File: config.mk
export PLATFORM = ihp-sg13g2
export DESIGN_NAME = edge_event_bank_flat
export DESIGN_NICKNAME = d
export VERILOG_FILES = /design/src/rtl/edge_event_bank_if.sv /design/src/rtl/edge_event_bank.sv /design/src/flat_wrapper.sv
export SDC_FILE = /design/constraint.sdc
export NUM_CORES = 1
export LEC_CHECK = 0
export ABC_AREA = 1
export BUFFER_PORTS_ARGS = -buffer_cell sg13g2_buf_4
export CORE_UTILIZATION = 53
export DETAILED_ROUTE_END_ITERATION = 8
export PLACE_DENSITY_LB_ADDON = 0.25
export REMOVE_ABC_BUFFERS = 1
export SLEW_MARGIN = 5
export SYNTH_ARGS = -nofsm -noshare
export SYNTH_HDL_FRONTEND = slang
export SYNTH_SLANG_ARGS = --single-unit
File: constraint.sdc
create_clock -name clk -period 1.3 [get_ports clk]
set_clock_uncertainty 0.2 [all_clocks]
set_input_delay 0.195 -clock clk [delete_from_list [all_inputs] [get_ports clk]]
set_output_delay 0.195 -clock clk [all_outputs]
set_load 0.1 [all_outputs]
File: src/rtl/edge_event_bank_if.sv
// edge_event_bank_if: channel bus between the raw-pin side and edge_event_bank
//   in    raw channel levels
//   mode  per-channel edge select, [2i+1:2i]: 00 off, 01 rise, 10 fall, 11 both
//   clr   per-channel pending clear
//   en    one-cycle pulse per qualified edge
//   out   filtered, debounced level
//   pend  sticky event flags
//   irq   OR of pend
//   rdy   priming complete
interface edge_event_bank_if #(parameter int WIDTH = 8);
    logic [WIDTH-1:0]   in;
    logic [2*WIDTH-1:0] mode;
    logic [WIDTH-1:0]   clr;
    logic [WIDTH-1:0]   en;
    logic [WIDTH-1:0]   out;
    logic [WIDTH-1:0]   pend;
    logic               irq;
    logic               rdy;
    modport master (output in, mode, clr, input en, out, pend, irq, rdy);
    modport slave (input in, mode, clr, output en, out, pend, irq, rdy);
endinterface

File: src/rtl/edge_event_bank.sv
// edge_event_bank: multi-channel synchronise + debounce + edge-select event bank
//   clk  single clock, all state on its rising edge
//   rst  synchronous active-high reset
//   bus  edge_event_bank_if slave: in/mode/clr in, en/out/pend/irq/rdy out
module edge_event_bank #(
    parameter int WIDTH    = 8,
    parameter int SYNC_STG = 2,
    parameter int DB_CYC   = 4
) (
    input logic clk,
    input logic rst,
    edge_event_bank_if.slave bus
);
    localparam int CW = DB_CYC > 1 ? $clog2(DB_CYC) : 1;
    localparam int PW = $clog2(SYNC_STG + 2);
    localparam logic [PW-1:0] PC_INIT = PW'(SYNC_STG + 1);
    localparam logic [CW-1:0] CMAX = CW'(DB_CYC - 1);
    logic [WIDTH-1:0] y, out, en, pend, acc, hit;
    logic [CW-1:0]    cnt [WIDTH];
    logic [PW-1:0]    pc;
    logic             rdy, prime;
    if (SYNC_STG == 0) begin : g_nosync
        assign y = bus.in;
    end else begin : g_sync
        logic [WIDTH-1:0] s [SYNC_STG];
        always_ff @(posedge clk) begin
            if (rst) begin
                for (int j = 0; j < SYNC_STG; j++) s[j] <= '0;
            end else begin
                s[0] <= bus.in;
                for (int j = 1; j < SYNC_STG; j++) s[j] <= s[j-1];
            end
        end
        assign y = s[SYNC_STG-1];
    end
    assign prime = pc != '0;
    // acc: transition accepted this edge; hit: accepted and its direction enabled
    always_comb begin
        acc = '0;
        hit = '0;
        for (int i = 0; i < WIDTH; i++) begin
            acc[i] = !prime && (y[i] != out[i]) && (cnt[i] == CMAX);
            hit[i] = acc[i] && (y[i] ? bus.mode[2*i] : bus.mode[2*i+1]);
        end
    end
    always_ff @(posedge clk) begin
        if (rst) begin
            pc   <= PC_INIT;
            rdy  <= 1'b0;
            out  <= '0;
            en   <= '0;
            pend <= '0;
            for (int i = 0; i < WIDTH; i++) cnt[i] <= '0;
        end else begin
            if (prime) pc <= pc - PW'(1);
            rdy  <= rdy | (pc == PW'(1));
            en   <= hit;
            pend <= hit | (pend & ~bus.clr);
            for (int i = 0; i < WIDTH; i++) begin
                cnt[i] <= (prime || y[i] == out[i] || acc[i]) ? '0 : cnt[i] + CW'(1);
                if (prime || acc[i]) out[i] <= y[i];
            end
        end
    end
    assign bus.en   = en;
    assign bus.out  = out;
    assign bus.pend = pend;
    assign bus.irq  = |pend;
    assign bus.rdy  = rdy;
endmodule

File: src/flat_wrapper.sv
// flat-port wrapper written by rule: the top's interface ports become plain ports
module edge_event_bank_flat 
#(
    parameter int WIDTH    = 8,
    parameter int SYNC_STG = 2,
    parameter int DB_CYC   = 4
)
  (clk, rst, bus_in, bus_mode, bus_clr, bus_en, bus_out, bus_pend, bus_irq, bus_rdy);
  edge_event_bank_if #(.WIDTH(WIDTH)) bus_i ();
  input logic clk;
  input logic rst;
  input wire logic [$bits(bus_i.in)-1:0] bus_in;
  input wire logic [$bits(bus_i.mode)-1:0] bus_mode;
  input wire logic [$bits(bus_i.clr)-1:0] bus_clr;
  output wire logic [$bits(bus_i.en)-1:0] bus_en;
  output wire logic [$bits(bus_i.out)-1:0] bus_out;
  output wire logic [$bits(bus_i.pend)-1:0] bus_pend;
  output wire logic [$bits(bus_i.irq)-1:0] bus_irq;
  output wire logic [$bits(bus_i.rdy)-1:0] bus_rdy;
  assign bus_i.in = bus_in;
  assign bus_i.mode = bus_mode;
  assign bus_i.clr = bus_clr;
  assign bus_en = bus_i.en;
  assign bus_out = bus_i.out;
  assign bus_pend = bus_i.pend;
  assign bus_irq = bus_i.irq;
  assign bus_rdy = bus_i.rdy;
  edge_event_bank #(.WIDTH(WIDTH), .SYNC_STG(SYNC_STG), .DB_CYC(DB_CYC)) u_core (.clk(clk), .rst(rst), .bus(bus_i));
endmodule
Yosys cells after proc, flatten, opt, wreduce, memory -nomap -nowiden
Memories as Yosys holds them, arrays and structs flattened.
Index checks and enable logic that the tools add are counted.
{ "word_totals": {"inputBits": 34, "reg_bits": 27, "memories": 2, "word_cells": 142, "out_inout_bits": 26, "ram_bits": 32} }
{ "memory_table": {"columns": ["name", "depth", "width", "read_ports", "rd_clocked_by_memory_dff", "write_ports", "line_no", "source"], "rows": [
  ["u_core.cnt", 8, 2, 8, 0, 8, "edge_event_bank.sv:19", "logic [CW-1:0] cnt [WIDTH];"],
  ["u_core.g_sync.s", 2, 8, 2, 0, 2, "edge_event_bank.sv:25", "logic [WIDTH-1:0] s [SYNC_STG];"]
]} }
{ "op_classes": {"n_mux": 29, "eq_ne": 25, "bitwise": 14, "reduce_logical": 51, "add_sub_neg": 9} }
{ "ops": {"columns": ["cell", "count"], "rows": [
  ["$mux W2", 16],
  ["$logic_and A1 B1 Y1", 24],
  ["$logic_or A1 B1 Y1", 24],
  ["$add A2 B1 Y2 const B", 8],
  ["$eq A2 B2 Y1 const B", 8],
  ["$mux W8", 2],
  ["$mux W1", 11],
  ["$or A1 B1 Y1", 11],
  ["$and A8 B8 Y8", 1],
  ["$eq A1 B1 Y1", 8],
  ["$ne A1 B1 Y1", 8],
  ["$not A8 Y8", 1],
  ["$or A8 B8 Y8", 1],
  ["$reduce_or A8 Y1", 1],
  ["$eq A2 B1 Y1 const B", 1],
  ["$reduce_bool A2 Y1", 1],
  ["$sub A2 B1 Y2 const B", 1],
  ["$logic_not A1 Y1", 1]
]} }

Logic depth before layout (Yosys ltp)
Gate-level depths: netlist of the first run.
{ "logic_depth": {"ltp_word": 7, "ltp_mapped": 6, "depth_no_buf": 5} }

Worst setup path before layout of the first run
Ideal clock, no wire load.
{ "synth_path": {"path_type": "reg-to-output", "startpoint": "reg u_core.pend[3], in the netlist u_core.bus.pend[3]", "endpoint": "out bus_irq", "path_buffers": 0, "path_stages_with_launch": 3, "setup_slack_ns": -0.192, "arrival_time_ns": 1.097, "required_ns": 0.905, "path_cell_list": "dfrbpq_1 -> nor4_1 -> nand2_1"} }
{ "synth_via": {"elab_chain_cells": 1} }
{ "synth_lines": {"columns": ["element", "line_no", "source"], "rows": [
  ["from (decl)", "edge_event_bank.sv:18", "logic [WIDTH-1:0] y, out, en, pend, acc, hit;"],
  ["from (signal assigned)", "edge_event_bank.sv:58", "pend <= hit | (pend & ~bus.clr);"],
  ["$reduce_or A8 Y1", "edge_event_bank.sv:68", "assign bus.irq = |pend;"],
  ["to (decl)", "flat_wrapper.sv:18", "output wire logic [$bits(bus_i.irq)-1:0] bus_irq;"]
]} }
Every way passes these cells.

Worst setup path after layout of the first run
{ "layout_path": {"startpoint": "reg u_core.pend[2], in the netlist u_core.bus.pend[2]", "endpoint": "out bus_irq"} }
The elaborated chain is that of the path after synthesis.

==> impl_metrics.csv, run 1 <==
group,metric,value,unit
logic_synthesis,yosysTopAreaCellShare,64.5,%
floorplan,ioPinCount,60,
logic_synthesis,synth_comb_area_leader,"simple AND/OR/NAND/NOR gates",
sta,rsz0062_at_grt,"true",
route,drt_first_pass_iters,4,
grt,antenna_found_initial,0,
clock_network,clockBufferDepth,2,
logic_synthesis,seq_area_frac_synth,64.5,%
grt,grt_pass1_vias,2232,
logic_synthesis,synth_seq_cells,59,
critical_path,worstPathRequired,0.90,ns
critical_path,regToRegEndpoint,"u_core.bus.en[6]$_SDFF_PP0_",
sta,relSlewSlack,92.7,%
clock_network,clock_latency,0.32,ns
sta,fmax,774,MHz
route,ant_nets,0,
cells_and_area,area_growth,53.6,%
clock_network,clk_pin_slew,0.03,ns
cells_and_area,finish.utilization,86.8,%
critical_path,r2r-start,"u_core.cnt[0][12]$_SDFF_PP0_",
critical_path,r2r_slack,0.07,ns
route,drt-initial-drc-count,135,
critical_path,cp-end-kind,"output port",
grt,gr-total-overflow,0,
worst_hold_path,hp-class,"reg -> reg",
cells_and_area,fill_cells,249,
floorplan,fp.coreArea,7930,um^2
grt,grt_use_metal3,12.0,%
place,dp_hpwl,6010,um
clock_network,htree_levels,4,
critical_path,r2r_cells,5,
critical_path,start_kind,"flip-flop",
place,placed_area,5780,um^2
logic_synthesis,syn_inst,239,
worst_hold_path,min_path_cells,1,
floorplan,row_count,23,
run_status,status,"complete, but fails checks",
power_and_ir_drop,ir_worst_vdd,6.23,mV
critical_path,crit_start,"u_core.bus.pend[2]$_SDFF_PP0_",
logic_synthesis,yosysUniqueCellTypes,18,
logic_synthesis,yosys.area.top_type,"dfrbpq_1",
floorplan,taps,0,
sta,min_period_over_period,99.4,%
logic_synthesis,synth_warnings,1,
cells_and_area,seq_area,2900,um^2
power_and_ir_drop,finalPower,0.00428,W
place,finalWeightedCongestion,0.504,
sta,setup_viol,0,
clock_network,clock-sinks,59,
cells_and_area,fin_area,6880,um^2
logic_synthesis,synth.area.top_cells,"dfrbpq_1 (65%), nand2_1 (7.6%), xnor2_1 (5.2%)",
cells_and_area,layout_commonest_cell,"tiehi",
clock_network,clockRootBuffer,"buf_4",
logic_synthesis,synthXorXnorAreaFrac,5.19,%
place,io_buffers,59,
grt,grt_max_degree,17,
route,vias_per_cell,5.03,
floorplan,die_width,127,um
cells_and_area,diodes,0,
worst_hold_path,hold_end,"u_core.g_sync.s[0][11]$_SDFF_PP0_",
grt,busiest_layer,"Metal2",
sta,worstMarginPinSlew,0.184,ns
clock_network,cts_made_buffers,17,
floorplan,die_height,127,um
sta,finalMaxSlewViolations,0,
cells_and_area,final_cell_mix,"tiehi (59), buf_4 (58), dfrbpq_1 (55)",
sta,finalHoldViolations,0,
floorplan,initial_utilization,56.5,%
route,drc_errors,0,
cells_and_area,nets,453,
power_and_ir_drop,p_leak,132,nW
critical_path,crit_arrival,0.90,ns
sta,min_period,1.29,ns
cells_and_area,drive_gt1_share,21.8,%
clock_network,cts_tree,"done",
sta,drv_fanout,1,
grt,grt.total_usage,9.17,%
logic_synthesis,muxShareOfSynthArea,0,%
flow_run,cap_violations,0,
logic_synthesis,synth-compound-area-share,3.73,%
logic_synthesis,syn_area_per_cell,18.7,um^2
critical_path,worstPathMaxFanout,2,
worst_hold_path,hold_start,"u_core.g_sync.s[0][3]$_SDFF_PP0_",
grt,metal4_usage,0.207,%
grt,grtUsagemetal2,26.2,%
logic_synthesis,synthSimpleGateAreaFrac,22.6,%
floorplan,fp.dieArea,16100,um^2
route,post_drt_wl_per_cell,23.3,um
route,via_count,2123,
run_status,violations,"max-fanout violations",
cells_and_area,multi_input_area,1460,um^2
logic_synthesis,syn-cell-area,4480,um^2
critical_path,crit_type,"reg -> out",
power_and_ir_drop,p_per_area,622,nW/um^2
grt,grt_pass1_wl,15600,um
route,wl,9850,um
per-layer routing:
metal	share of wire, %	vias up	wire length [um]
Metal2	60	931	5870
Metal4	4.4	7	438
Metal5	0.67	-	66
Metal3	35	73	3480
Metal1	-	1112	-
worst max-delay path by stage:
| stage | slack (ns) | to | depth (start not counted) |
|---|---|---|---|
| floorplan | -0.19 | bus_irq | 2 |
| global placement | 0.17 | u_core.bus.out[7]$_SDFFE_PP0P_ | 6 |
| detailed placement | 0.16 | u_core.cnt[0][3]$_SDFF_PP0_ | 6 |
| CTS | -0.02 | bus_irq | 3 |
| global route | -0.07 | bus_irq | 3 |
| finish | 0.008 | bus_irq | 3 |
final cells by class:
type                    count  area share [%]
flip-flops and latches     59            42.1
repair buffers            108            22.6
multi-input cells         153            21.2
tie cells                  59            6.23
clock buffers              17            5.70
inverters                  21            1.69
clock inverters             5           0.396
cells in the mapped netlist (all sizes together):
| master | instances |
|---|---|
| a21o | 1 |
| a21oi | 16 |
| buf | 5 |
| dfrbpq | 59 |
| inv | 21 |
| nand2 | 48 |
| nand3b | 16 |
| nor2 | 26 |
| nor2b | 16 |
| nor3 | 11 |
| nor4 | 2 |
| o21ai | 1 |
| tiehi | 1 |
| xnor2 | 16 |
critical path, stage by stage (launching register included):
cell and delay (ns):
dfrbpq_2 0.19, nor4_2 0.18, nand2_2 0.09, buf_8 0.12
cells by family after synthesis:
kind of cell,count (synthesis)
buf+inv,26
compound gates,18
simple gates,119
flops,59
other cells,1
xor+xnor,16
flip-flops by register name, summed over array words and instances, names as in the netlist:
signal and cells:
u_core.bus.en 8, u_core.g_sync.s 16, u_core.bus.out 8, u_core.bus.rdy 1
u_core.cnt 16, u_core.pc 2, u_core.bus.pend 8
metrics by stage:
step	worst slack, ns	hold WS [ns]	instances	TNS (ns)
3_3_place_gp	0.168	0.0487	361	0
3_5_place_dp	0.162	0.0524	361	0
5_1_grt	-0.0682	0.0663	422	-0.0915
2_1_floorplan	-0.192	0.0432	292	-0.192
4_1_cts	-0.0196	0.0615	422	-0.0196
6_report	0.00753	0.0582	422	0
power by group:
| group | switching, W | internal [W] |
|---|---|---|
| clock network | 0.000513 | 0.000935 |
| logic | 0.000149 | 0.000154 |
| registers | 0.0000217 | 0.00250 |
repair_timing:
action / 4_1_cts / 5_1_grt
setup buffers: 3 / 0
hold buffers: 36 / 2
endpoints found under the setup margin: 1 / 12
endpoints found under the hold margin: 32 / 2
pin swaps: 2 / 3
gates resized for setup: 6 / 9
Note: power is estimated with default switching activity, not from simulation.
==> inputs of run 2 (changes only) <==
==> constraint.sdc (replaced) <==
create_clock -name clk -period 1.45 [get_ports clk]
set_clock_uncertainty 0.2 [all_clocks]
set_input_delay 0.2175 -clock clk [delete_from_list [all_inputs] [get_ports clk]]
set_output_delay 0.2175 -clock clk [all_outputs]
set_load 0.1 [all_outputs]
==> impl_metrics.csv, run 2 (synthesized netlist as in run 1, its figures left out) <==
group,metric,value,unit
sta,finalMaxSlewViolations,0,
critical_path,regToRegEndpoint,"u_core.bus.en[0]$_SDFF_PP0_",
grt,grt_pass1_wl,13800,um
critical_path,start_kind,"input port",
route,vias_per_cell,4.87,
cells_and_area,final_cell_mix,"buf_4 (61), dfrbpq_1 (59), tiehi (59)",
sta,finalHoldViolations,0,
clock_network,clockRootBuffer,"buf_4",
floorplan,ioPinCount,60,
clock_network,clockBufferDepth,2,
clock_network,cts_made_buffers,17,
floorplan,fp.dieArea,16100,um^2
power_and_ir_drop,p_leak,130,nW
power_and_ir_drop,ir_worst_vdd,8.91,mV
grt,antenna_found_initial,0,
critical_path,r2r_cells,6,
floorplan,die_width,127,um
floorplan,row_count,23,
sta,worstMarginPinSlew,0.188,ns
cells_and_area,diodes,0,
cells_and_area,finalNonFillerCells,421,
sta,drv_fanout,1,
run_status,violations,"max-fanout violations",
critical_path,worstPathMaxFanout,7,
clock_network,clock-sinks,59,
route,via_count,2051,
critical_path,r2r_slack,0.09,ns
sta,relSlewSlack,92.5,%
clock_network,cts_tree,"done",
power_and_ir_drop,p_per_area,562,nW/um^2
floorplan,fp.coreArea,7930,um^2
clock_network,htree_levels,4,
sta,rsz0062_at_grt,"true",
critical_path,crit_type,"in -> reg",
sta,setup_viol,0,
grt,grt.total_usage,8.04,%
critical_path,r2r-start,"u_core.pc[0]$_SDFFE_PP1P_",
floorplan,die_height,127,um
critical_path,crit_arrival,1.42,ns
run_status,status,"complete, but fails checks",
grt,grt_pass1_vias,2069,
route,ant_nets,0,
worst_hold_path,hold_end,"u_core.g_sync.s[0][11]$_SDFF_PP0_",
worst_hold_path,hp-class,"reg -> reg",
route,drt-initial-drc-count,83,
clock_network,clk_pin_slew,0.03,ns
cells_and_area,nets,452,
cells_and_area,layout_commonest_cell,"buf_4",
place,placed_cells,359,
route,drt_first_pass_iters,4,
critical_path,cp-end-kind,"flip-flop",
grt,gr-total-overflow,0,
floorplan,taps,0,
route,wl,9010,um
flow_run,cap_violations,0,
cells_and_area,reg.largest.list,"u_core.cnt: 16 flops, u_core.g_sync.s: 16 flops",
grt,grt_max_degree,17,
worst_hold_path,min_path_cells,1,
cells_and_area,fill_cells,268,
place,dp_hpwl,6150,um
sta,fmax,710,MHz
route,post_drt_wl_per_cell,21.4,um
place,io_buffers,59,
sta,min_period_over_period,97.1,%
floorplan,initial_utilization,56.5,%
place,finalWeightedCongestion,0.503,
clock_network,clock_latency,0.33,ns
sta,fin_hold_ws,0.0568,ns
cells_and_area,area_growth,52.1,%
cells_and_area,drive_gt1_share,19.5,%
worst_hold_path,hold_start,"u_core.g_sync.s[0][3]$_SDFF_PP0_",
critical_path,worstPathRequired,1.46,ns
sta,min_period,1.41,ns
route,drc_errors,0,
## run 2: repair_timing
item | CTS | global route
hold buffers | 35 | 0
setup buffers | 0 | 5
resized for setup | 0 | 4
hold endpoints to repair | 29 | 0
endpoints found under the setup margin | 0 | 5
## run 2: routing by layer
metal | global-route usage, % | vias to the layer above | wire length, um
Metal5 | 0 | - | 0
Metal4 | 0 | 0 | 358
Metal3 | 10.5 | 68 | 3210
Metal2 | 23.2 | 873 | 5440
Metal1 | - | 1110 | -
## run 2: final cells by class
cell class / count / area (um^2) / share of cell area [%]
Multi-Input combinational cell: 153 / 1420 / 20.9
Clock buffer: 17 / 392 / 5.75
Sequential cell: 59 / 2890 / 42.4
Clock inverter: 5 / 27.2 / 0.400
Inverter: 21 / 120 / 1.76
Tie cell: 59 / 428 / 6.29
Timing Repair Buffer: 107 / 1530 / 22.5
## run 2: worst max-delay path by stage
stage                                        from                            end  slack, ns  depth (start not counted)
floorplan           u_core.bus.pend[3]$_SDFF_PP0_                        bus_irq      -0.06                          2
global placement                              rst  u_core.bus.pend[5]$_SDFF_PP0_       0.29                          7
detailed placement      u_core.pc[0]$_SDFFE_PP1P_  u_core.bus.pend[5]$_SDFF_PP0_       0.22                          6
CTS                 u_core.bus.pend[3]$_SDFF_PP0_                        bus_irq       0.02                          3
global route        u_core.bus.pend[0]$_SDFF_PP0_                        bus_irq      -0.04                          3
finish                                        rst  u_core.bus.pend[0]$_SDFF_PP0_       0.04                          7
## run 2: worst max-delay path, stage by stage
cell           delay (ns)
dlygate4sd3_1        0.37
buf_4                0.10
inv_4                0.05
buf_2                0.13
nand3b_1             0.13
nand2_1              0.07
dlygate4sd3_1        0.36
## run 2: report_power, final
group	internal [W]	total (W)	switching (W)
Combinational	0.000133	0.000263	0.000130
Clock	0.000839	0.00130	0.000461
Sequential	0.00224	0.00226	0.0000193
Total	0.00322	0.00383	0.000610
## run 2: stage by stage
stage | TNS (ns) | worst slack [ns] | total power [W] | area (um^2) | utilization (%)
5_1_grt | -0.0507 | -0.0423 | 0.00394 | 6810 | 85.9
3_3_place_gp | 0 | 0.286 | 0.00249 | 5770 | 72.8
2_1_floorplan | -0.0647 | -0.0647 | 0.00240 | 4850 | -
4_1_cts | 0 | 0.0174 | 0.00383 | 6760 | 85.3
3_5_place_dp | 0 | 0.220 | 0.00249 | 5770 | 72.8
6_report | 0 | 0.0420 | 0.00383 | 6810 | 85.9
